File: src/rtl/clk_divider.sv
// clk_divider: selectable integer clock divider with a free-running count,
// a registered divided clock (oCLK) and a one-cycle wrap pulse (oTick).
//
// Optional feature macro: CLK_DIV_SYNC_EN
//   defined   -> iSel and iEn pass through a two-flop synchronizer, so the
//                effective select/enable lag the pins by 2 CLK cycles.
//   undefined -> iSel and iEn are used directly (0-cycle latency).
//
// The active divisor N only changes at a wrap, so a select change in the
// middle of a period never shortens/lengthens that period or glitches oCLK.
module clk_divider #(
  parameter int unsigned DIV0  = 100000000,
  parameter int unsigned DIV1  = 50000000,
  parameter int unsigned DIV2  = 25000000,
  parameter int unsigned DIV3  = 2,
  parameter int unsigned CNT_W = 32
) (
  input  logic             CLK,
  input  logic             rst,
  input  logic [1:0]       iSel,
  input  logic             iEn,
  output logic             oCLK,
  output logic             oTick,
  output logic [CNT_W-1:0] oCnt
);

  // Divisors clamped to a minimum of 2 so that N/2 >= 1 and the divided
  // clock always has both a low and a high phase.
  localparam logic [CNT_W-1:0] N0 = CNT_W'((DIV0 < 2) ? 2 : DIV0);
  localparam logic [CNT_W-1:0] N1 = CNT_W'((DIV1 < 2) ? 2 : DIV1);
  localparam logic [CNT_W-1:0] N2 = CNT_W'((DIV2 < 2) ? 2 : DIV2);
  localparam logic [CNT_W-1:0] N3 = CNT_W'((DIV3 < 2) ? 2 : DIV3);

  // Effective (possibly synchronized) select and enable.
  logic [1:0] sel_eff;
  logic       en_eff;

`ifdef CLK_DIV_SYNC_EN
  logic [1:0] sel_s1_q, sel_s1_d, sel_s2_q, sel_s2_d;
  logic       en_s1_q,  en_s1_d,  en_s2_q,  en_s2_d;

  // Next state of the two-stage synchronizer: shift pins through.
  always_comb begin
    sel_s1_d = iSel;
    en_s1_d  = iEn;
    sel_s2_d = sel_s1_q;
    en_s2_d  = en_s1_q;
  end

  // Synchronizer stages, cleared by reset.
  always_ff @(posedge CLK or posedge rst) begin
    if (rst) begin
      sel_s1_q <= 2'd0;
      sel_s2_q <= 2'd0;
      en_s1_q  <= 1'b0;
      en_s2_q  <= 1'b0;
    end else begin
      sel_s1_q <= sel_s1_d;
      sel_s2_q <= sel_s2_d;
      en_s1_q  <= en_s1_d;
      en_s2_q  <= en_s2_d;
    end
  end

  assign sel_eff = sel_s2_q;
  assign en_eff  = en_s2_q;
`else
  assign sel_eff = iSel;
  assign en_eff  = iEn;
`endif

  logic [CNT_W-1:0] cnt_q, cnt_d;
  logic [CNT_W-1:0] n_q, n_d;
  logic             clk_q, clk_d;
  logic [CNT_W-1:0] sel_div;
  logic             at_last;
  logic             wrap;

  // Divisor addressed by the effective select.
  always_comb begin
    sel_div = N0;
    case (sel_eff)
      2'd0:    sel_div = N0;
      2'd1:    sel_div = N1;
      2'd2:    sel_div = N2;
      default: sel_div = N3;
    endcase
  end

  // Wrap detection: last count of the period with the enable present.
  always_comb begin
    at_last = (cnt_q == (n_q - 1'b1));
    wrap    = at_last && en_eff;
  end

  // Counter / divisor / divided-clock next state. oCLK is computed from the
  // next count and next N so the register always equals (oCnt >= N/2).
  always_comb begin
    cnt_d = cnt_q;
    n_d   = n_q;
    if (wrap) begin
      cnt_d = '0;
      n_d   = sel_div;
    end else if (en_eff) begin
      cnt_d = cnt_q + 1'b1;
    end
    clk_d = (cnt_d >= (n_d >> 1));
  end

  // Main state registers; reset aborts any period in progress.
  always_ff @(posedge CLK or posedge rst) begin
    if (rst) begin
      cnt_q <= '0;
      n_q   <= N0;
      clk_q <= 1'b0;
    end else begin
      cnt_q <= cnt_d;
      n_q   <= n_d;
      clk_q <= clk_d;
    end
  end

  assign oCnt  = cnt_q;
  assign oCLK  = clk_q;
  // Count is 0 during reset and N >= 2, so the pulse is inherently low then.
  assign oTick = wrap;

endmodule

File: config.mk
export PLATFORM = asap7
export DESIGN_NAME = clk_divider
export DESIGN_NICKNAME = d
export VERILOG_FILES = /design/src/rtl/clk_divider.sv
export SDC_FILE = /design/constraint.sdc
export NUM_CORES = 1
export LEC_CHECK = 0
export ABC_AREA = 1
export ABC_CLOCK_PERIOD_IN_PS = 600
export CAP_MARGIN = 20
export CORE_MARGIN = 1.5
export CORE_UTILIZATION = 59
export CORNER = TC
export CTS_CLUSTER_DIAMETER = 50
export DETAILED_ROUTE_END_ITERATION = 10
export DONT_BUFFER_PORTS = 1
export PLACE_DENSITY = 0.77
export SLEW_MARGIN = 20
export SYNTH_ARGS = -nofsm -noshare
export SYNTH_HDL_FRONTEND = slang
export SYNTH_SLANG_ARGS = --single-unit
File: constraint.sdc
# times in ps, capacitances in fF
create_clock -name CLK -period 600 [get_ports CLK]
set_input_delay 60 -clock CLK [delete_from_list [all_inputs] [get_ports CLK]]
set_output_delay 60 -clock CLK [all_outputs]
set_load 10 [all_outputs]
File: asap7_excerpts/config.mk
# Some lines of asap7/config.mk
# A value set with ?= is a default, which the design's own settings replace.
export DONT_USE_CELLS          = *x1p*_ASAP7* *xp*_ASAP7*
export DONT_USE_CELLS          += SDF* ICG*
export IO_PLACER_H             ?= M4
export IO_PLACER_V             ?= M5
export PLACE_DENSITY ?= 0.60
export MIN_ROUTING_LAYER       ?= M2
export MIN_CLK_ROUTING_LAYER   ?= M4
export MAX_ROUTING_LAYER       ?= M7
File: asap7_excerpts/tech.lef
# Some lines of asap7/lef/asap7_tech_1x_201209.lef
LAYER M1
  TYPE ROUTING ;
  DIRECTION VERTICAL ;
  PITCH 0.036 ;
  WIDTH 0.018 ;
END M1
LAYER M2
  TYPE ROUTING ;
  DIRECTION HORIZONTAL ;
  WIDTH 0.018 ;
  PITCH 0.045 0.036 ;
END M2
LAYER M3
  TYPE ROUTING ;
  DIRECTION VERTICAL ;
  PITCH 0.036 ;
  WIDTH 0.018 ;
END M3
LAYER M4
  TYPE ROUTING ;
  DIRECTION HORIZONTAL ;
  PITCH 0.048 ;
  WIDTH 0.024 ;
END M4
LAYER M5
  TYPE ROUTING ;
  DIRECTION VERTICAL ;
  PITCH 0.048 ;
  WIDTH 0.024 ;
END M5
LAYER M6
  TYPE ROUTING ;
  DIRECTION HORIZONTAL ;
  PITCH 0.064 ;
  WIDTH 0.032 ;
END M6
LAYER M7
  TYPE ROUTING ;
  DIRECTION VERTICAL ;
  PITCH 0.064 ;
  WIDTH 0.032 ;
  TYPE ROUTING ;
  DIRECTION VERTICAL ;
END M7
# Some lines of asap7/lef/asap7sc7p5t_28_R_1x_220121a.lef
SITE asap7sc7p5t
  CLASS CORE ;
  SIZE 0.054 BY 0.270 ;
END asap7sc7p5t
File: asap7_excerpts/setRC.tcl
# Some lines of asap7/setRC.tcl
# Resistance in kohm and capacitance in fF, per um of wire. Final timing uses extracted values instead.
set_layer_rc -layer M2 -resistance 4.62311E-02 -capacitance 1.84542E-01
set_layer_rc -layer M3 -resistance 3.63251E-02 -capacitance 1.53955E-01
set_layer_rc -layer M4 -resistance 2.03083E-02 -capacitance 1.89434E-01
set_layer_rc -layer M5 -resistance 1.93005E-02 -capacitance 1.71593E-01
set_layer_rc -layer M6 -resistance 1.18619E-02 -capacitance 1.76146E-01
set_layer_rc -layer M7 -resistance 1.25311E-02 -capacitance 1.47030E-01
set_wire_rc -signal -resistance 3.23151E-02 -capacitance 1.73323E-01
set_wire_rc -clock -resistance 5.13971E-02 -capacitance 1.44549E-01
File: asap7_excerpts/cells.lib
/* An excerpt, not the whole library; the values are those that the flow read. It holds, for a
   selection of cell families, the type with the most total area after synthesis (run 1). It also
   covers part of the worst setup path after layout (run 1). Some of that path's arcs have their
   delay table, with only the index points near the path's slews and loads. Where several tables fit
   an arc's edges, the slowest sets its delay; tables that set no delay on this path are left out.
   Units and nominal conditions, the same in each file, are given once. Everything else is left out.
   */
/* asap7/lib/NLDM/asap7sc7p5t_AO_RVT_TT_nldm_211120.lib.gz */
library (asap7sc7p5t_AO_RVT_TT_nldm_211120) {
  delay_model : table_lookup;
  capacitive_load_unit (1,ff);
  leakage_power_unit : "1pW";
  time_unit : "1ps";
  voltage_unit : "1V";
  nom_temperature : 25;
  nom_voltage : 0.7;
  operating_conditions (PVT_0P7V_25C) {
    process : 1;
    temperature : 25;
    voltage : 0.7;
  }
  lu_table_template (delay_template_7x7_x1) {
    variable_1 : input_net_transition;
    variable_2 : total_output_net_capacitance;
  }
  cell (AOI21x1_ASAP7_75t_R) {
    area : 0.11664;
    pin (Y) {
      direction : output;
      function : "(!A1 * !B) + (!A2 * !B)";
      timing () {
        related_pin : "B";
        timing_sense : negative_unate;
        timing_type : combinational;
        when : "(A1 * !A2)";
        cell_fall (delay_template_7x7_x1) {
          index_1 ("10, 20");
          index_2 ("0.36, 0.72, 1.44, 2.88");
          values ( \
            "7.20458, 8.33107, 10.2108, 13.9394", \
            "9.29622, 10.8268, 13.32, 17.3159" \
          );
        }
      }
    }
    pin (A1) {
      direction : input;
      capacitance : 1.11252;
    }
    pin (A2) {
      direction : input;
      capacitance : 0.963289;
    }
    pin (B) {
      direction : input;
      capacitance : 1.13437;
    }
  }
}
/* asap7/lib/NLDM/asap7sc7p5t_OA_RVT_TT_nldm_211120.lib.gz */
library (asap7sc7p5t_OA_RVT_TT_nldm_211120) {
  lu_table_template (delay_template_7x7_x1) {
    variable_1 : input_net_transition;
    variable_2 : total_output_net_capacitance;
  }
  cell (OAI21x1_ASAP7_75t_R) {
    area : 0.11664;
    pin (Y) {
      direction : output;
      function : "(!A1 * !A2) + (!B)";
      timing () {
        related_pin : "B";
        timing_sense : negative_unate;
        timing_type : combinational;
        when : "(!A1 * A2)";
        cell_fall (delay_template_7x7_x1) {
          index_1 ("5, 10, 20, 40");
          index_2 ("0.72, 1.44");
          values ( \
            "8.22744, 10.3949", \
            "9.81541, 11.8825", \
            "12.418, 15.0063", \
            "15.9785, 19.4435" \
          );
        }
      }
    }
    pin (A1) {
      direction : input;
      capacitance : 1.1124;
    }
    pin (A2) {
      direction : input;
      capacitance : 0.952497;
    }
    pin (B) {
      direction : input;
      capacitance : 1.25069;
    }
  }
}
/* asap7/lib/NLDM/asap7sc7p5t_SEQ_RVT_TT_nldm_220123.lib */
library (asap7sc7p5t_SEQ_RVT_TT_nldm_220123) {
  cell (DFFASRHQNx1_ASAP7_75t_R) {
    area : 0.37908;
    leakage_power () {
      value : 288.555;
    }
    pin (QN) {
      direction : output;
      function : "IQN";
    }
    pin (CLK) {
      direction : input;
      capacitance : 0.462899;
    }
    pin (D) {
      direction : input;
      capacitance : 0.561679;
    }
    pin (RESETN) {
      direction : input;
      capacitance : 0.73979;
    }
    pin (SETN) {
      direction : input;
      capacitance : 1.07945;
    }
    ff (IQN,IQNN) {
      clear : "!SETN";
      clocked_on : "CLK";
      next_state : "!D";
      preset : "!RESETN";
    }
  }
}
/* asap7/lib/NLDM/asap7sc7p5t_SIMPLE_RVT_TT_nldm_211120.lib.gz */
library (asap7sc7p5t_SIMPLE_RVT_TT_nldm_211120) {
  lu_table_template (delay_template_7x7_x1) {
    variable_1 : input_net_transition;
    variable_2 : total_output_net_capacitance;
  }
  cell (NAND2x1_ASAP7_75t_R) {
    area : 0.08748;
    leakage_power () {
      value : 91.2355;
    }
    pin (Y) {
      direction : output;
      function : "(!A) + (!B)";
      timing () {
        related_pin : "A";
        timing_sense : negative_unate;
        timing_type : combinational;
        cell_rise (delay_template_7x7_x1) {
          index_1 ("5, 10, 20, 40, 80");
          index_2 ("1.44, 2.88, 5.76");
          values ( \
            "13.3413, 19.1228, 30.5845", \
            "15.154, 20.9162, 32.3863", \
            "18.7545, 24.5881, 36.0576", \
            "25.3203, 32.1452, 43.7216", \
            "34.8475, 43.9521, 58.3469" \
          );
        }
      }
    }
    pin (A) {
      direction : input;
      capacitance : 0.990183;
    }
    pin (B) {
      direction : input;
      capacitance : 0.990331;
    }
  }
  cell (NOR2x1_ASAP7_75t_R) {
    area : 0.08748;
    leakage_power () {
      value : 82.0628;
    }
    pin (Y) {
      direction : output;
      function : "(!A * !B)";
      timing () {
        related_pin : "B";
        timing_sense : negative_unate;
        timing_type : combinational;
        cell_fall (delay_template_7x7_x1) {
          index_1 ("20, 40, 80");
          index_2 ("1.44, 2.88, 5.76, 11.52");
          values ( \
            "14.8341, 19.867, 29.299, 48.0189", \
            "19.5744, 26.2043, 36.3938, 55.0684", \
            "25.9605, 35.1044, 48.7026, 69.7167" \
          );
        }
      }
    }
    pin (A) {
      direction : input;
      capacitance : 1.00136;
    }
    pin (B) {
      direction : input;
      capacitance : 1.01718;
    }
  }
  cell (XOR2x2_ASAP7_75t_R) {
    area : 0.16038;
    leakage_power () {
      value : 239.295;
    }
    pin (Y) {
      direction : output;
      function : "(A * !B) + (!A * B)";
    }
    pin (A) {
      direction : input;
      capacitance : 0.920837;
    }
    pin (B) {
      direction : input;
      capacitance : 0.972031;
    }
  }
}
# Use of the excerpt's cells after synthesis (run 1)
[synth_cells_by_type]
columns = ["cell", "count", "area_um2"]
rows = [
  ["DFFASRHQNx1", 64, 24.261],
  ["NAND2x1", 138, 12.072],
  ["NOR2x1", 133, 11.635],
  ["XOR2x2", 54, 8.661],
  ["OAI21x1", 58, 6.765],
  ["AOI21x1", 46, 5.365],
  ["other types (29)", 390, 37.004],
  ["total", 883, 105.763],
]

# Worst setup path after layout (run 1), arc by arc
# Extracted parasitics: loads include the wires, and delays are computed at the effective capacitance, not at the whole load.
[layout_path_start]
kind = "register to register"
launch_clock_arrival_ps = 63.6
[layout_path_arcs]
columns = ["cell", "pins", "edges", "input_wire_delay_ps", "input_transition_ps", "fanout", "output_load_fF", "arc_delay_ps"]
rows = [
  ["DFFASRHQNx1", "CLK to QN", "rise to fall", 0.0, 22.9, 5, 5.79, 86.3],
  ["NAND2x1", "B to Y", "fall to rise", 0.7, 58.1, 3, 4.10, 40.3],
  ["NOR2x2", "B to Y", "rise to fall", 0.3, 51.4, 4, 7.22, 31.5],
  ["NAND2x2", "B to Y", "fall to rise", 0.4, 37.0, 3, 4.17, 24.8],
  ["NOR2x1", "B to Y", "rise to fall", 0.5, 30.9, 3, 3.44, 25.1],
  ["NAND2x1", "A to Y", "fall to rise", 0.4, 30.7, 3, 3.50, 31.0],
  ["NOR2x1", "B to Y", "rise to fall", 0.4, 40.6, 2, 2.15, 22.8],
  ["XNOR2x2", "B to Y", "fall to rise", 0.3, 25.0, 1, 1.19, 33.4],
  ["AOI21x1", "B to Y", "rise to fall", 0.1, 11.5, 1, 1.11, 9.8],
  ["NAND2x1", "A to Y", "fall to rise", 0.1, 16.4, 1, 2.08, 20.0],
  ["NOR2x2", "B to Y", "rise to fall", 0.1, 25.9, 2, 2.85, 16.2],
  ["NAND2x2", "B to Y", "fall to rise", 0.2, 18.1, 13, 16.20, 40.8],
  ["BUFx3", "A to Y", "rise to rise", 2.7, 83.7, 7, 7.72, 42.4],
  ["NAND2x1", "B to Y", "rise to fall", 0.4, 29.1, 2, 1.90, 16.5],
  ["XOR2x2", "A to Y", "fall to rise", 0.1, 20.0, 1, 1.37, 36.8],
  ["OAI21x1", "B to Y", "rise to fall", 0.1, 12.8, 1, 1.28, 12.2],
  ["NOR2x1", "A to Y", "fall to rise", 0.2, 14.2, 1, 1.09, 13.6],
  ["NAND2x1", "B to Y", "rise to fall", 0.1, 16.6, 1, 1.12, 10.9],
  ["AOI21x1", "A2 to Y", "fall to rise", 0.1, 12.5, 1, 1.77, 16.3],
  ["OAI21x1", "A2 to Y", "rise to fall", 0.4, 23.0, 1, 2.14, 16.1],
  ["NAND2x2", "B to Y", "fall to rise", 0.2, 20.2, 1, 0.73, 11.8],
]
[layout_capture]
arrival_ps = 630.0
required_time_ps = 647.6
slack_ps = 17.6

==> metrics.yaml, run 1 <==
ys.flop_type: "DFFASRHQNx1"
synthTopCellsByCount: "INVx1, NAND2x1, NOR2x1, DFFASRHQNx1, OAI21x1"
startpoint_type: "register"
num-nets-final: 970
dieArea_sq_um: 269
cts.sinks: 64
ys_seq_area_frac: 0.229
tightest_slew_ps: 233
syn_avg_cell_area_sq_um: 0.120
grt_overflow: 0
slew_headroom: 0.273
ios: 39
gp_congestion: 0.601
tritoncts: "built"
power_uw: 411
via_count: 7443
wl_m3_um: 1140
die_w_um: 16.4
grt_pass1_vias: 6621
start_util: 0.599
cts_max_path_buffers: 2
wl_per_cell_um: 2.21
ys_top_cells_by_area: "DFFASRHQNx1, NAND2x1, NOR2x1, XOR2x2, OAI21x1"
grtUsageTotal: 0.108
finalNonFillerCells: 1068
wl_m4_um: 298
yosys_warnings: 1
dp_hpwl_um: 1960
cts.clk_slew.worst_paths_ps: 23
cts.root.buffer_cell: "BUFx4"
critPathMaxFanout: 13
synth-simple-area-share: 0.411
num_rows: 49
drtPass1Iterations: 4
hold_viol: 0
path_class: "reg2reg"
hold_slack_ps: 3.92
finalWirelength_um: 2370
die_y_um: 16.4
setup_violations: 0
place_area_sq_um: 111
synthesis.area_sq_um: 106
synthCells: 883
ys_ff_latch: 64
coreArea_sq_um: 176
drc: 0
rsz0062_at_grt: "no"
setup_ws_ps: 17.6
dpl.cell_count: 1048
critPathCaptureType: "register"
clock-skew-final_ps: 5.01
required_ps: 648
fillers: 1000
yosysMostFrequentCell: "INVx1"
synthAdderAreaFrac: 0.00248
finalSetupTns_ps: 0
ant_nets: 0
port_buffers: 0
async_flop_share: 1.00
synth_cell_type_count: 35
synth_comb_area_leader: "simple AND/OR/NAND/NOR gates"
fmax_ghz: 1.72
synth_top_area_cell: "DFFASRHQNx1"
fin_crit_ps: 582
dp_slack_ps: 23.1
r2r-start: "n_q[7]"
hp-start: "iEn"
synth_xor_xnor_area_share: 0.118
finish.utilization: 0.644
maxSlewViolCount: 0
postLayoutCellArea_sq_um: 114
insertion_delay_ps: 65
synth_top_area_frac: 0.229
h-tree-depth: 3
cp_data_arrival_time_ps: 630
grt_max_degree: 44
cts_made_buffers: 9
max-vdd-ir-drop_mv: 1.49
wl_m2_um: 877
p_per_area_nw_per_um2: 3620
leakagePower_nw: 98.2
crit_start: "n_q[7]"
vias_per_cell: 6.97
fin_crit_sh: 0.971
area_growth_pct: 7.43
status: "completed"
hp-class: "in2reg"
drive_above_1_share: 0.214
synth_compound_area_frac: 0.155
antennaDiodeCount: 0
first_iter_violations: 165
drv_cap: 0
grt_pass1_wl_um: 3590
top_layer_used: "M5"
==> worst paths after layout <==
path                       slack, ps  cells after the start       to
max                               18                     20     oCLK
min                                4                      1  oCnt[0]
max reg2reg                       18                     20     oCLK
min reg2reg                       73                      1  n_q[31]
max in group asynchronous        418                      2  n_q[14]
min in group asynchronous         15                      1  n_q[11]
==> flip-flops by register name, indices dropped and copies added (netlist names) <==
name	cells
n_q	31
oCLK	1
oCnt	32
==> placed cells by master, fill, tap and decap left out, types with 3 or more instances in the layout <==
master and n:
OAI21x1 58, XNOR2x2 24, AO21x1 24, AND2x2 33, XOR2x2 54, NOR2x2 13, AND4x1 10, TIEHIx1 64
DFFASRHQNx1 64, AOI22x1 5, NAND3x2 4, NAND2x1 138, NOR3x1 20, AND3x1 14, BUFx3 28, NAND3x1 31
AOI21x1 46, INVx1 144, NAND2x2 16, OR3x1 6, NOR2x1 133, BUFx4 9, INVx2 3, OA21x2 8
==> cell type report <==
class / instances / area, sq um / area share
clock buffers: 11 / 1.30 / 0.0114
clock inverters: 5 / 0.467 / 0.00411
inverters: 147 / 6.47 / 0.0570
multi-input cells: 649 / 72.8 / 0.641
flip-flops and latches: 64 / 24.3 / 0.214
well taps: 98 / 2.86 / 0.0252
tie cells: 64 / 2.80 / 0.0246
repair buffers: 30 / 2.67 / 0.0235
==> kinds of logic (layout without fill, tap and decap cells) <==
logic type,after synthesis,in the layout
compound gates,145,145
xor+xnor,78,78
fa+ha+maj,2,2
buf+inv,169,193
flops,64,64
other cells,1,64
simple gates,424,424
==> what timing repair did <==
| item | in CTS | in global routing |
|---|---|---|
| hold buffers | 1 | 0 |
| resized for setup | 0 | 1 |
| setup buffers | 0 | 3 |
| endpoints found under the setup margin | 0 | 1 |
| endpoints found under the hold margin | 1 | 0 |
==> report_power, final <==
part	internal [mW]	switching, mW	total [mW]
Combinational	0.0702	0.119	0.189
Clock	0.0438	0.0523	0.0961
Sequential	0.111	0.0152	0.126
==> layer usage <==
layer  global-route usage  vias up
M7                      0        -
M6                      0        0
M5                 0.0186        0
M4                 0.0265       51
M3                  0.215      535
M2                  0.265     4020
M1                      -     2837
==> critical path, cell delays in order, from the launching register on <==
cell         delay [ps]
DFFASRHQNx1          86
NAND2x1              40
NOR2x2               32
NAND2x2              25
NOR2x1               25
NAND2x1              31
NOR2x1               23
XNOR2x2              33
AOI21x1              10
NAND2x1              20
NOR2x2               16
NAND2x2              41
BUFx3                42
NAND2x1              16
XOR2x2               37
OAI21x1              12
NOR2x1               14
NAND2x1              11
AOI21x1              16
OAI21x1              16
NAND2x2              12
Note: power is estimated with default switching activity, not from simulation.
==> run 2, diff against run 1 <==
PLACE_DENSITY = not set   (was 0.77)
PLACE_DENSITY_LB_ADDON = 0.15   (was not set)
==> run 2 against run 1 <==
Compared with the run above:
- flip-flop and latch count unchanged
- final cell count up 1.3%
- clock power down 9.5%
- via count grew 3.4%
- critical path type unchanged
- sequential share of layout area is 0.18 points lower
- critical path depth is 1 higher
- die area did not move
- first-iteration DRC count fell by 28%
- setup slack improved by 8.7 ps
- maximum frequency rose by 1.5%
- highest routed layer is now M6
- sequential power hardly changed
==> metrics.yaml, run 2 (synthesis gave the netlist of run 1 again) <==
cts.sinks: 64
crit_chain: "BUFx3 > NAND2x2 > NOR2x1 > NAND2x2 > NOR2x2 > NAND2x2 > XOR2x2 > NAND2x1 > AOI21x1 > NAND2x1 > NOR2x2 > BUFx3 > NAND3x1 > AOI21x1 > NOR2x1 > NAND2x1 > NOR2x1 > INVx1 > OAI21x1 > AOI21x1 > NAND2x2"
cts.root.buffer_cell: "BUFx4"
critPathMaxFanout: 14
cts.clk_slew.worst_paths_ps: 25
grt_max_degree: 43
leakagePower_nw: 101
ios: 39
fin_crit_ps: 574
setup_violations: 0
area_growth_pct: 8.34
rsz0062_at_grt: "no"
power_uw: 403
grt_pass1_vias: 6724
slew_headroom: 0.327
antennaDiodeCount: 0
vias_per_cell: 7.12
largest_reg_flops: 32
startpoint_type: "register"
num-nets-final: 984
cp_data_arrival_time_ps: 621
cts_made_buffers: 9
grt_overflow: 0
p_per_area_nw_per_um2: 3520
hold_viol: 0
grtUsageTotal: 0.111
required_ps: 648
grt_pass1_wl_um: 3660
maxSlewViolCount: 0
coreArea_sq_um: 176
tritoncts: "built"
max-vdd-ir-drop_mv: 1.54
tightest_slew_ps: 215
hp-class: "in2reg"
fillers: 1085
drv_cap: 0
port_buffers: 0
fmax_ghz: 1.74
crit_slowest_cell: "DFFASRHQNx1"
cts_max_path_buffers: 2
layout_commonest_cell: "INVx1"
ant_nets: 0
insertion_delay_ps: 66
drive_above_1_share: 0.225
fin_crit_sh: 0.956
clock-skew-final_ps: 5.52
dieArea_sq_um: 269
status: "completed"
drc: 0
start_util: 0.599
h-tree-depth: 3
first_iter_violations: 118
via_count: 7699
layout_common_cells: "INVx1, NAND2x1, NOR2x1"
post_cts_resize_count: 0
slowest_delay_ps: 68
wl_per_cell_um: 2.24
dp_hpwl_um: 2020
path_class: "reg2reg"
critPathCaptureType: "register"
finalSetupTns_ps: 0
gp_congestion: 0.620
die_y_um: 16.4
num_rows: 49
drtPass1Iterations: 4
cp_common_cell: "NAND2x2"
die_w_um: 16.4
finalWirelength_um: 2420
run 2: cell count changes in the layout (fill, tap and decap cells not counted), sizes merged:
cell and delta:
INV +1, BUF +13
run 2: metal layers:
metal / wire length [um] / share of wire / GRT usage / vias up
M5: 48 / 0.020 / 0.0196 / 2
M3: 1130 / 0.47 / 0.211 / 562
M2: 925 / 0.38 / 0.281 / 4210
M1: - / - / - / 2867
M7: 0 / 0 / 0 / -
M4: 309 / 0.13 / 0.0293 / 58
M6: 1 / 0.00041 / 0 / 0
run 2: cell type report:
type,count,area [sq um],area share
tie,64,2.80,0.0244
sequential,64,24.3,0.212
inverter,147,6.47,0.0565
multi-input combinational,649,72.7,0.634
clock inverter,6,0.539,0.00471
tap,98,2.86,0.0249
clock buffer,10,0.991,0.00865
timing repair buffer,44,3.99,0.0349
run 2: worst paths after layout:
check                        start  endpoint  slack [ps]  depth (start not counted)
setup / recovery            n_q[4]      oCLK          26                         21
hold / removal             iSel[0]    n_q[8]          11                          2
setup reg to reg            n_q[4]      oCLK          26                         21
hold reg to reg            n_q[31]   n_q[31]          74                          1
max in group asynchronous      rst   n_q[21]         434                          2
min in group asynchronous      rst   oCnt[0]          19                          1
run 2: through the flow:
step	utilization	setup slack, ps	cell area [sq um]	hold slack [ps]	instances
detailed placement	0.635	22.9	112	63.5	1055
global placement	0.635	29.4	112	63.3	1055
finish	0.649	26.3	115	10.8	1082
CTS	0.644	19.7	114	0.596	1072
global route	0.649	0.742	115	8.43	1082
floorplan	-	62.7	109	60.0	946
run 2: critical path: cells and delay by family, from the launching register on:
family          cells  cell delay (ps)
compound gates      4               68
xor+xnor            1               38
buf+inv             3               83
flops               1               68
simple gates       13              287
run 2: what timing repair did:
action | in CTS | in global routing
hold endpoints to repair | 1 | 1
hold buffers | 1 | 1
setup buffers | 0 | 9
endpoints found under the setup margin | 0 | 1
run 2: where the power goes:
part	internal (mW)	total, mW	switching [mW]
logic	0.0703	0.190	0.120
registers	0.111	0.126	0.0152
clock network	0.0337	0.0870	0.0534
total	0.215	0.403	0.188
